File: src/rtl/rom_arbiter.sv
// rom_arbiter: round-robin two-master arbiter and sequencer in front of a single-port ROM.
// Latency: ROM strobed 1 cycle after as_ is sampled; rdy_ 2 cycles after if the ROM answers at once.
// Backpressure: one access in flight; losers hold as_ low until granted; a silent ROM is aborted after TIMEOUT.
module rom_arbiter #(
  parameter int ADDR_W  = 11,
  parameter int DATA_W  = 32,
  parameter int TIMEOUT = 15
) (
  input  logic              clk,
  input  logic              reset,
  input  logic              m0_as_,
  input  logic [ADDR_W-1:0] m0_addr,
  input  logic              m0_lock_,
  output logic              m0_grnt_,
  output logic              m0_rdy_,
  input  logic              m1_as_,
  input  logic [ADDR_W-1:0] m1_addr,
  input  logic              m1_lock_,
  output logic              m1_grnt_,
  output logic              m1_rdy_,
  output logic [DATA_W-1:0] m_rd_data,
  output logic              rom_cs_,
  output logic              rom_as_,
  output logic [ADDR_W-1:0] rom_addr,
  input  logic              rom_rdy_,
  input  logic [DATA_W-1:0] rom_rd_data,
  output logic              timeout_err
);

  // The wait counter is 8 bits wide because TIMEOUT never exceeds 255.
  localparam logic [7:0] TMO = 8'(TIMEOUT);

  typedef enum logic [1:0] {
    S_IDLE   = 2'd0,
    S_ACCESS = 2'd1,
    S_WAIT   = 2'd2
  } state_e;

  state_e            state_q, state_d;
  logic              owner_q, owner_d;       // 0 = m0, 1 = m1
  logic              last_q, last_d;         // master served most recently
  logic              lock_vld_q, lock_vld_d;
  logic              lock_id_q, lock_id_d;
  logic [7:0]        cnt_q, cnt_d;
  logic [ADDR_W-1:0] addr_q, addr_d;
  logic              err_q, err_d;

  logic elig0, elig1, grant_vld, grant_id;
  logic done_ok, timed_out, finish;
  logic owner_lock_n, lock_as_n;

  // A held lock restricts eligibility to the lock owner; ties go to the master not served last.
  assign elig0     = !m0_as_ && (!lock_vld_q || (lock_id_q == 1'b0));
  assign elig1     = !m1_as_ && (!lock_vld_q || (lock_id_q == 1'b1));
  assign grant_vld = (state_q == S_IDLE) && (elig0 || elig1);
  assign grant_id  = (elig0 && elig1) ? ~last_q : elig1;

  // A ROM answer wins over a timeout that lands in the same cycle.
  assign done_ok      = (state_q == S_WAIT) && !rom_rdy_;
  assign timed_out    = (state_q == S_WAIT) && rom_rdy_ && (cnt_q == TMO);
  assign finish       = done_ok || timed_out;
  assign owner_lock_n = owner_q ? m1_lock_ : m0_lock_;
  assign lock_as_n    = lock_id_q ? m1_as_ : m0_as_;

  assign rom_addr    = addr_q;
  assign timeout_err = err_q;

  // State register.
  always_ff @(posedge clk or negedge reset) begin
    if (!reset) state_q <= S_IDLE;
    else        state_q <= state_d;
  end

  // Next-state logic: IDLE -> ACCESS on a grant, ACCESS -> WAIT always, WAIT -> IDLE on rdy or abort.
  always_comb begin
    state_d = state_q;
    case (state_q)
      S_IDLE:   if (grant_vld) state_d = S_ACCESS;
      S_ACCESS: state_d = S_WAIT;
      S_WAIT:   if (finish) state_d = S_IDLE;
      default:  state_d = S_IDLE;
    endcase
  end

  // Outputs: grant held through ACCESS/WAIT, strobes only in ACCESS, rdy_ and data only on completion.
  always_comb begin
    m0_grnt_  = 1'b1;
    m1_grnt_  = 1'b1;
    m0_rdy_   = 1'b1;
    m1_rdy_   = 1'b1;
    rom_cs_   = 1'b1;
    rom_as_   = 1'b1;
    m_rd_data = '0;
    if (state_q != S_IDLE) begin
      if (owner_q) m1_grnt_ = 1'b0;
      else         m0_grnt_ = 1'b0;
    end
    if (state_q == S_ACCESS) begin
      rom_cs_ = 1'b0;
      rom_as_ = 1'b0;
    end
    if (finish) begin
      if (owner_q) m1_rdy_ = 1'b0;
      else         m0_rdy_ = 1'b0;
    end
    if (done_ok) m_rd_data = rom_rd_data;
  end

  // Datapath next state: owner/address capture, wait counter, round-robin pointer, lock and error flag.
  always_comb begin
    owner_d    = owner_q;
    last_d     = last_q;
    lock_vld_d = lock_vld_q;
    lock_id_d  = lock_id_q;
    cnt_d      = cnt_q;
    addr_d     = addr_q;
    err_d      = err_q;
    case (state_q)
      S_IDLE: begin
        if (lock_vld_q && lock_as_n) lock_vld_d = 1'b0;
        if (grant_vld) begin
          owner_d = grant_id;
          addr_d  = grant_id ? m1_addr : m0_addr;
        end
      end
      S_ACCESS: cnt_d = '0;
      S_WAIT: begin
        cnt_d = cnt_q + 8'd1;
        if (finish) last_d = owner_q;
        if (done_ok && !owner_lock_n) begin
          lock_vld_d = 1'b1;
          lock_id_d  = owner_q;
        end
        if (timed_out) err_d = 1'b1;
      end
      default: ;
    endcase
  end

  // Datapath registers; the pointer resets to m1 so m0 wins the first tie.
  always_ff @(posedge clk or negedge reset) begin
    if (!reset) begin
      owner_q    <= 1'b0;
      last_q     <= 1'b1;
      lock_vld_q <= 1'b0;
      lock_id_q  <= 1'b0;
      cnt_q      <= '0;
      addr_q     <= '0;
      err_q      <= 1'b0;
    end else begin
      owner_q    <= owner_d;
      last_q     <= last_d;
      lock_vld_q <= lock_vld_d;
      lock_id_q  <= lock_id_d;
      cnt_q      <= cnt_d;
      addr_q     <= addr_d;
      err_q      <= err_d;
    end
  end

endmodule

File: config.mk
export PLATFORM = ihp-sg13g2
export DESIGN_NAME = rom_arbiter
export DESIGN_NICKNAME = d
export VERILOG_FILES = /design/src/rtl/rom_arbiter.sv
export SDC_FILE = /design/constraint.sdc
export NUM_CORES = 1
export LEC_CHECK = 0
export BUFFER_PORTS_ARGS = -buffer_cell sg13g2_buf_2
export CORE_UTILIZATION = 35
export CTS_BUF_LIST = sg13g2_buf_8
export DETAILED_ROUTE_END_ITERATION = 6
export PLACE_DENSITY = 0.66
export SETUP_SLACK_MARGIN = 0.2
export SKIP_CTS_REPAIR_TIMING = 1
export SLEW_MARGIN = 40
export SYNTH_ARGS = -nofsm -noshare
export SYNTH_HDL_FRONTEND = slang
export SYNTH_SLANG_ARGS = --single-unit
File: constraint.sdc
create_clock -name clk -period 1.23 [get_ports clk]
set_input_delay 0.123 -clock clk [delete_from_list [all_inputs] [get_ports clk]]
set_output_delay 0.123 -clock clk [all_outputs]
set_load 0.1 [all_outputs]
# Yosys cells after proc, flatten, opt, wreduce, memory -nomap -nowiden
# Index checks and enable logic that the tools add are counted.
[totals] output_inout_bits=50 register_bits=26 in_bits=61 word_cells=65
[op_classes] muxes=19 n_bitwise=2 n_reduce_logical=28 n_eq_ne=7 addsub=1
[op_table] operator="2-to-1 mux 32 bit" n=1
[op_table] operator="one-hot mux 8 bit (2 select lines)" n=1
[op_table] operator="2-to-1 mux 1 bit" n=12
[op_table] operator="2-to-1 mux 11 bit" n=1
[op_table] operator="AND reduction 2 bit" n=5
[op_table] operator="logical AND 1 bit" n=9
[op_table] operator="adder 8 x 1 -> 8 bit (second input constant)" n=1
[op_table] operator="equality test 8 x 4 -> 1 bit (second input constant)" n=1
[op_table] operator="one-hot mux 2 bit (3 select lines)" n=1
[op_table] operator="nonzero test 2 bit" n=3
[op_table] operator="zero test 1 bit" n=5
[op_table] operator="logical OR 1 bit" n=4
[op_table] operator="2-to-1 mux 2 bit" n=2
[op_table] operator="inequality test 2 x 1 -> 1 bit (second input constant)" n=2
[op_table] operator="inequality test 2 bit (second input constant)" n=2
[op_table] operator="AND reduction 3 bit" n=1
[op_table] operator="equality test 2 x 1 -> 1 bit (second input constant)" n=1
[op_table] operator="equality test 2 bit (second input constant)" n=1
[op_table] operator="zero test 2 bit" n=1
[op_table] operator="inverter 1 bit" n=2
[op_table] operator="one-hot mux 1 bit (2 select lines)" n=1

# Logic depth before layout (Yosys ltp)
# Gate-level depths: netlist of run 1.
[depth] word_depth=7 ltp_mapped=7 mapped_depth_nobuf=4

# Least setup slack after synthesis of run 1
# OpenSTA, ideal clock, no wires.
[synth_path] path_type="flip-flop to output port" from="reg state_q[1]" to="out m0_rdy_" n_path_buf=2 arrival_ps=1258 required_time_ps=1107 setup_slack_ps=-151 stages_incl_launch_ff=6 cell_sequence="dfrbpq_1 buf_8 nor2b_1 and2_1 buf_2 o21ai_1"
[synth_between] elab_chain_len=5 elab_cells_between_ends=6 classes_between="eq/ne: 1; mux: 1; reduce/logical: 4"
[synth_rtl] element="from (decl)" line="39" source="state_e state_q, state_d;"
[synth_rtl] element="from (signal assigned)" line="71" source="else state_q <= state_d;"
[synth_rtl] element="equality test 2 bit *" line="59, 60"
[synth_rtl] element="logical AND 1 bit (2 in series)" line="60" source="assign timed_out = (state_q == S_WAIT) && rom_rdy_ && (cnt_q == TMO);"
[synth_rtl] element="logical OR 1 bit *" line="61" source="assign finish = done_ok || timed_out;"
[synth_rtl] element="2-to-1 mux 1 bit *" line="102" source="if (finish) begin"
[synth_rtl] element="to (decl)" line="15" source="output logic m0_rdy_,"
# Mark *: on every way between the ends. The rest lies on a longest branch, timed or not.

# Worst setup path in the final report of run 1
[layout_path] from="reg state_q[1]" to="out m_rd_data[14]"
[layout_between] elab_chain_len=3
[layout_rtl] element="equality test 2 bit" line="59" source="assign done_ok = (state_q == S_WAIT) && !rom_rdy_;"
[layout_rtl] element="logical AND 1 bit" line="59"
[layout_rtl] element="2-to-1 mux 32 bit" line="106" source="if (done_ok) m_rd_data = rom_rd_data;"
[layout_rtl] element="to (decl)" line="21" source="output logic [DATA_W-1:0] m_rd_data,"
# No other way between the ends.

==> impl_metrics.yaml, run 1 <==
synth:
  yosys.area.top_type: "dfrbpq_1"
  synth.yosys.warnings: 1
  yosysSeqAreaShare_pct: 45.76
  netlist_instances: 166
  syn_nets: 227
  syn_area_per_cell_sq_um: 16.77
  syn_area_sq_um: 2783
  yosysTopAreaCellShare_pct: 45.76
  synth.distinct_cells: 24
  synth-seq-cells: 26
  synth_area_leaders: "dfrbpq_1 46%, mux2_1 15%, and2_1 11%"
critical_path:
  slowest_stage: "dfrbpq_2"
  cp_data_arrival_time_ns: 1.07
  cp_num_buf_inv: 3
  worst_path_most_repeated_cell: "and2_2"
  critPathMaxFanout: 7
  startpoint_type: "flip-flop"
  end_kind: "output port"
  crit_type: "reg2out"
  cp_top_family: "simple AND/OR/NAND/NOR gates"
  cp.required_ns: 1.11
  max_stage_delay_ns: 0.20
  cp_cell_sequence: "nor2b_2, and2_2, buf_2, buf_8, and2_2, buf_16"
layout:
  n_fill_cell: 308
  final_util_pct: 72.55
  final_area_sq_um: 5601
  drive_gt1_share_pct: 58.01
  insertedDiodeCount: 0
  syn_to_final_growth_pct: 101.2
  final_common_cell: "buf_2"
  nNetsFinal: 373
  final_cell_mix: "77 x buf_2, 34 x buf_16, 33 x and2_2"
grt:
  antenna_found_initial: 0
  grt_max_degree: 9
  grt_pass1_wl_um: 12070
  grt_overflow: 0
  grt_usage_pct: 7.198
  grt_pass1_vias: 1635
drt:
  drc: 0
  viasPerCell: 5.093
  drtPass1Iterations: 4
  wl_per_cell_um: 27.80
  wl_um: 8674
  vias: 1589
  ant_nets: 0
  drtIter0Drc: 35
floorplan:
  rows: 23
  core_region_area_sq_um: 7720
  io_pins: 111
  tap_cells: 0
  dieArea_sq_um: 15420
  die_w_um: 124.2
  die_h_um: 124.2
  start_util_pct: 36.05
power_and_ir_drop:
  vdd_ir_drop_max_uv: 8380
  power_leakage_uw: 0.2196
  p_per_area_nw_per_um2: 997.4
  p_total_uw: 5586
timing:
  setup_violations: 0
  max_clock_freq_mhz: 837.5
  grt_setup_unrepaired: "yes"
  drv_fanout: 0
  min_period_ns: 1.194
  fin_worst_skew_ns: 0.002666
  finalHoldViolCount: 0
  worst_slew_pin_slew_ns: 0.2273
  fin_crit_sh_pct: 97.08
  fin_ws_ns: 0.03591
  slew_viol_final: 0
  fin_tns_setup_ns: 0
  relSlewSlack_pct: 90.94
clock_network:
  clock_latency_ns: 0.14
  cts-root-buf: "buf_8"
  cts_tree: "built"
  htree_levels: 2
  numClockSinks: 26
  clk_pin_slew_ns: 0.03
  cts_buffers: 5
  clockBufferDepth: 2
run:
  maxCapViolCount: 0
placed_design:
  hpwlAfterDp_um: 7341
  place_ws_ns: 0.1440
  port_buffers: 110
  gp_congestion: 0.6263
  post_dp_cell_area_sq_um: 5108
outcome:
  status: "completed"
min_path:
  hold_class: "in2async"
## final cells by class
class	count	area, sq um	share of cell area, %
clock inverter	2	10.89	0.1944
multi-input combinational	124	1448	25.85
sequential	26	1292	23.06
clock buffer	5	117.9	2.106
timing repair buffer	149	2700	48.20
inverter	6	32.66	0.5831
## per-layer routing
layer	track usage (%)	wire (um)
Metal5	0	0
Metal4	0	99
Metal3	12.17	4091
Metal2	17.23	4482
## final timing paths
check,from,to,slack [ns],cells past startpoint
hold reg to reg,timeout_err,timeout_err,0.30,1
setup reg to reg,cnt_q[7],last_q,0.15,6
min in group clk,rom_rdy_,state_q[1],0.17,3
max in group asynchronous,reset,cnt_q[5],0.78,2
hold / removal,reset,last_q,0.17,1
setup / recovery,state_q[1],m_rd_data[14],0.04,6
## sequential cells by signal, summed over array words and instances, names as in the netlist
name,count
last_q,1
owner_q,1
state_q,2
rom_addr,11
lock_id_q,1
cnt_q,8
lock_vld_q,1
timeout_err,1
## cell usage after synthesis
master    count
nand3_1       2
or4_1         1
o21ai_1      15
nor2b_1       6
or2_1         3
a21o_1        1
a22oi_1       1
xor2_1        2
mux2_1       23
nand3b_1      2
nor3_1        5
nand2_1      12
buf_1         2
inv_1         6
buf_8         2
a21oi_1       6
nor3_2        1
and2_1       35
nor4_2        1
buf_2         6
nand2b_1      4
dfrbpq_1     26
a221oi_1      1
nor2_1        3
## worst reg2reg max path, delay by kind of cell (launching register included)
kind          cells  stage delay, ns
simple gates      3            0.46
flops             1            0.18
buf+inv           2            0.21
mux               1            0.12
## where the power goes
part           switching (uW)  internal, uW  total, uW
Sequential                141          1610       1750
Clock                     203           305        509
Combinational            1980          1350       3330
Total                    2330          3260       5590
## stage by stage
| stage | cells | hold WS (ns) |
|---|---|---|
| after floorplan | 166 | 0.2200 |
| after detailed placement | 286 | 0.2974 |
| after global routing | 312 | 0.1700 |
| after CTS | 293 | 0.1565 |
| final | 312 | 0.1700 |
| after global placement | 286 | 0.2962 |
## kinds of logic (layout without fill, tap and decap cells)
logic type	after synthesis	count (layout)	synth area share [%]
compound gates	24	24	8.213
simple gates	75	75	24.64
flops	26	26	45.76
buf+inv	16	162	5.346
mux	23	23	14.99
xor+xnor	2	2	1.043
Power figures use the tool's default switching activity.
==> run 2, diff against run 1 <==
--- a/config.mk
+++ b/config.mk
@@ -10,6 +10,7 @@
 export CTS_BUF_LIST = sg13g2_buf_8
 export DETAILED_ROUTE_END_ITERATION = 6
 export PLACE_DENSITY = 0.66
+export REMOVE_ABC_BUFFERS = 1
 export SETUP_SLACK_MARGIN = 0.2
 export SKIP_CTS_REPAIR_TIMING = 1
 export SLEW_MARGIN = 40
==> impl_metrics.yaml, run 2 (synthesis gave the netlist of run 1 again) <==
clock_network:
  cts_buffers: 5
  htree_levels: 2
  clk_pin_slew_ns: 0.03
  cts_tree: "built"
  cts-root-buf: "buf_8"
  clockBufferDepth: 2
  clock_latency_ns: 0.14
  numClockSinks: 26
outcome:
  violations: "setup timing"
  status: "finished with violations"
timing:
  fin_crit_sh_pct: 102.2
  fin_worst_skew_ns: 0.001018
  grt_setup_unrepaired: "yes"
  fin_hold_ws_ns: 0.1667
  worst_slew_pin_slew_ns: 0.2384
  drv_fanout: 0
  fin_ws_ns: -0.02678
  min_period_ns: 1.257
  max_clock_freq_mhz: 795.7
  slew_viol_final: 0
  relSlewSlack_pct: 90.49
  setup_violations: 1
  finalHoldViolCount: 0
placed_design:
  hpwlAfterDp_um: 6852
  place_inst: 284
  post_dp_cell_area_sq_um: 5049
  place_ws_ns: 0.08741
  port_buffers: 110
  gp_congestion: 0.6222
power_and_ir_drop:
  combPwrFrac_pct: 59.4
  p_sw_uw: 2269
  vdd_ir_drop_max_uv: 8774
  power_leakage_uw: 0.2194
  swShare_pct: 41.09
  p_per_area_nw_per_um2: 997.2
  clkPwrFrac_pct: 9.1
  p_total_uw: 5522
  intPower_uw: 3253
  seqPwrFrac_pct: 31.6
layout:
  largest_reg_flops: 11
  final_cell_mix: "81 x buf_2, 34 x buf_16, 33 x and2_2"
  final_area_sq_um: 5538
  final_common_cell: "buf_2"
  drive_gt1_share_pct: 59.54
  syn_to_final_growth_pct: 98.96
  insertedDiodeCount: 0
  nNetsFinal: 365
  fin_cells: 304
drt:
  vias: 1514
  viasPerCell: 4.980
  wl_um: 8073
  drtIter0Drc: 95
  wl_per_cell_um: 26.56
  drtPass1Iterations: 4
  drc: 0
  ant_nets: 0
grt:
  grt_overflow: 0
  grt_pass1_wl_um: 11400
  grt_pass1_vias: 1615
  grt_usage_pct: 6.843
  grt_max_degree: 9
  antenna_found_initial: 0
critical_path:
  slowest_stage: "nor4_2"
  crit_type: "reg2out"
  cp_top_family: "simple AND/OR/NAND/NOR gates"
  cp_num_buf_inv: 1
  startpoint_type: "flip-flop"
  cp_data_arrival_time_ns: 1.13
  max_stage_delay_ns: 0.23
  critPathMaxFanout: 4
  reg2reg_slack_ns: 0.20
  end_kind: "output port"
  cp.required_ns: 1.11
  cp_cell_sequence: "or4_1, nor4_2, o21ai_1, buf_16"
run:
  maxCapViolCount: 0
floorplan:
  core_region_area_sq_um: 7720
  start_util_pct: 36.05
  die_w_um: 124.2
  dieArea_sq_um: 15420
  io_pins: 111
  rows: 23
  tap_cells: 0
  die_h_um: 124.2
min_path:
  hold_class: "in2reg"
[run 2: metrics by stage]
stage / setup TNS [ns] / util, %
floorplan: -8.411 / -
global placement: 0 / 65.41
detailed placement: 0 / 65.41
CTS: -1.612 / 67.07
global route: -0.2153 / 71.73
finish: -0.02678 / 71.73
[run 2: metal layers]
metal	GRT usage, %	routed length [um]
Metal5	0	0
Metal4	0	102
Metal3	12.03	3891
Metal2	15.76	4079
[run 2: power groups by stage]
stage	registers, uW	clock network, uW	logic [uW]
6_report	1740	500	3280
5_1_grt	1770	548	3420
4_1_cts	1740	515	3050
3_5_place_dp	1750	0	3050
3_3_place_gp	1730	0	3030
2_1_floorplan	2360	0	1330
[run 2: tightest hold or removal path: stages]
cell and delay [ns]:
buf_2 0.07, nand2_1 0.04, o21ai_1 0.05
[run 2: area by class of cell]
type | instances | area, sq um
flip-flops and latches | 26 | 1292
multi-input cells | 124 | 1441
clock buffers | 5 | 117.9
inverters | 6 | 32.66
clock inverters | 2 | 10.89
repair buffers | 141 | 2644
fillers | 327 | 2183
[run 2: path summary, 6_finish.rpt]
path                       cells after the start           to      start
hold reg to reg                                1     cnt_q[4]   cnt_q[4]
min in group asynchronous                      1  rom_addr[9]      reset
setup reg to reg                               5  rom_addr[9]  lock_id_q
hold / removal                                 3   state_q[1]   rom_rdy_
max in group asynchronous                      2     cnt_q[5]      reset
setup / recovery                               4      m0_rdy_   cnt_q[5]
==> run 3, diff against run 2 <==
--- a/config.mk
+++ b/config.mk
@@ -6,10 +6,10 @@
 export NUM_CORES = 1
 export LEC_CHECK = 0
 export BUFFER_PORTS_ARGS = -buffer_cell sg13g2_buf_2
-export CORE_UTILIZATION = 35
+export CORE_UTILIZATION = 40
 export CTS_BUF_LIST = sg13g2_buf_8
 export DETAILED_ROUTE_END_ITERATION = 6
-export PLACE_DENSITY = 0.66
+export PLACE_DENSITY = 0.77
 export REMOVE_ABC_BUFFERS = 1
 export SETUP_SLACK_MARGIN = 0.2
 export SKIP_CTS_REPAIR_TIMING = 1
==> impl_metrics.yaml, run 3 (synthesis gave the netlist of run 1 again) <==
clock_network:
  clock_latency_ns: 0.14
  clockBufferDepth: 2
  clk_pin_slew_ns: 0.03
  cts-root-buf: "buf_8"
  cts_buffers: 5
  htree_levels: 2
  numClockSinks: 26
  cts_tree: "built"
floorplan:
  rows: 21
  core_region_area_sq_um: 6592
  dieArea_sq_um: 14020
  start_util_pct: 42.22
  io_pins: 111
  die_h_um: 118.4
  tap_cells: 0
  die_w_um: 118.4
power_and_ir_drop:
  power_leakage_uw: 0.1640
  vdd_ir_drop_max_uv: 6613
  p_per_area_nw_per_um2: 1023
  p_total_uw: 5348
timing:
  slew_viol_final: 0
  fin_tns_setup_ns: 0
  finalHoldViolCount: 0
  fin_crit_sh_pct: 96.85
  min_period_ns: 1.191
  relSlewSlack_pct: 90.90
  fin_worst_skew_ns: 0.003537
  drv_fanout: 0
  setup_violations: 0
  max_clock_freq_mhz: 839.5
  fin_hold_ws_ns: 0.1603
  grt_setup_unrepaired: "yes"
  worst_slew_pin_slew_ns: 0.2281
drt:
  wl_um: 8585
  drtIter0Drc: 86
  drc: 0
  viasPerCell: 5.281
  ant_nets: 0
  wirelength_metal2_um: 4591
  drtPass1Iterations: 4
  vias: 1637
  wl_metal3_um: 3878
  wl_metal4_um: 115
  wl_per_cell_um: 27.69
critical_path:
  startpoint_type: "flip-flop"
  reg2reg_slack_ns: 0.14
  crit_type: "reg2out"
  cp.required_ns: 1.11
  end_kind: "output port"
  cp_data_arrival_time_ns: 1.07
  critPathMaxFanout: 3
outcome:
  status: "completed"
layout:
  drive_gt1_share_pct: 53.23
  largest_reg_flops: 11
  nNetsFinal: 371
  final_util_pct: 79.30
  final_common_cell: "buf_2"
  n_fill_cell: 231
  syn_to_final_growth_pct: 87.81
  fin_cells: 310
  insertedDiodeCount: 0
  final_cell_mix: "82 x buf_2, 24 x buf_1, 23 x and2_2, 23 x mux2_1, 23 x buf_16"
min_path:
  hold_class: "in2reg"
placed_design:
  place_inst: 287
  gp_congestion: 0.6708
  hpwlAfterDp_um: 6977
  port_buffers: 110
grt:
  grt_max_degree: 9
  grt_pass1_vias: 1632
  antenna_found_initial: 0
  grt_pass1_wl_um: 11690
  grt_overflow: 0
  grt_usage_pct: 7.711
run:
  maxCapViolCount: 0
run 3: worst paths after layout:
| check | from | to | cells past startpoint |
|---|---|---|---|
| max | cnt_q[7] | m1_rdy_ | 5 |
| min | rom_rdy_ | state_q[1] | 3 |
| max reg2reg | cnt_q[7] | last_q | 6 |
| min reg2reg | cnt_q[4] | cnt_q[4] | 1 |
| max in group asynchronous | reset | rom_addr[7] | 2 |
| min in group asynchronous | reset | rom_addr[3] | 1 |
run 3: critical path, cell delays in order (launching register included):
cell and delay [ns]:
dfrbpq_2 0.19, or4_1 0.22, nor4_2 0.18, buf_1 0.12, o21ai_1 0.09, buf_8 0.13
run 3: metal layers:
layer	vias up	track usage (%)	share of wire, %
Metal1	862	-	-
Metal2	752	19.14	53
Metal3	23	12.50	45
Metal4	0	0	1.3
Metal5	-	0	0
run 3: metrics by stage:
| stage | cell area, sq um | worst slack (ns) |
|---|---|---|
| 6_report | 5227 | 0.03878 |
| 5_1_grt | 5227 | -0.02011 |
| 4_1_cts | 4814 | -0.09205 |
| 3_5_place_dp | 4685 | 0.08313 |
| 3_3_place_gp | 4685 | 0.1493 |
| 2_1_floorplan | 2667 | -0.4397 |
run 3: cell type report:
cell class | instances | area (sq um) | area share (%)
clock buffer | 5 | 117.9 | 2.256
clock inverter | 2 | 10.89 | 0.2083
inverter | 6 | 32.66 | 0.6248
multi-input combinational | 124 | 1417 | 27.11
sequential | 26 | 1290 | 24.68
timing repair buffer | 147 | 2359 | 45.12
run 3: power by group:
group	total, uW	switching (uW)	internal (uW)
Sequential	1740	136	1600
Clock	504	199	305
Combinational	3100	1940	1170
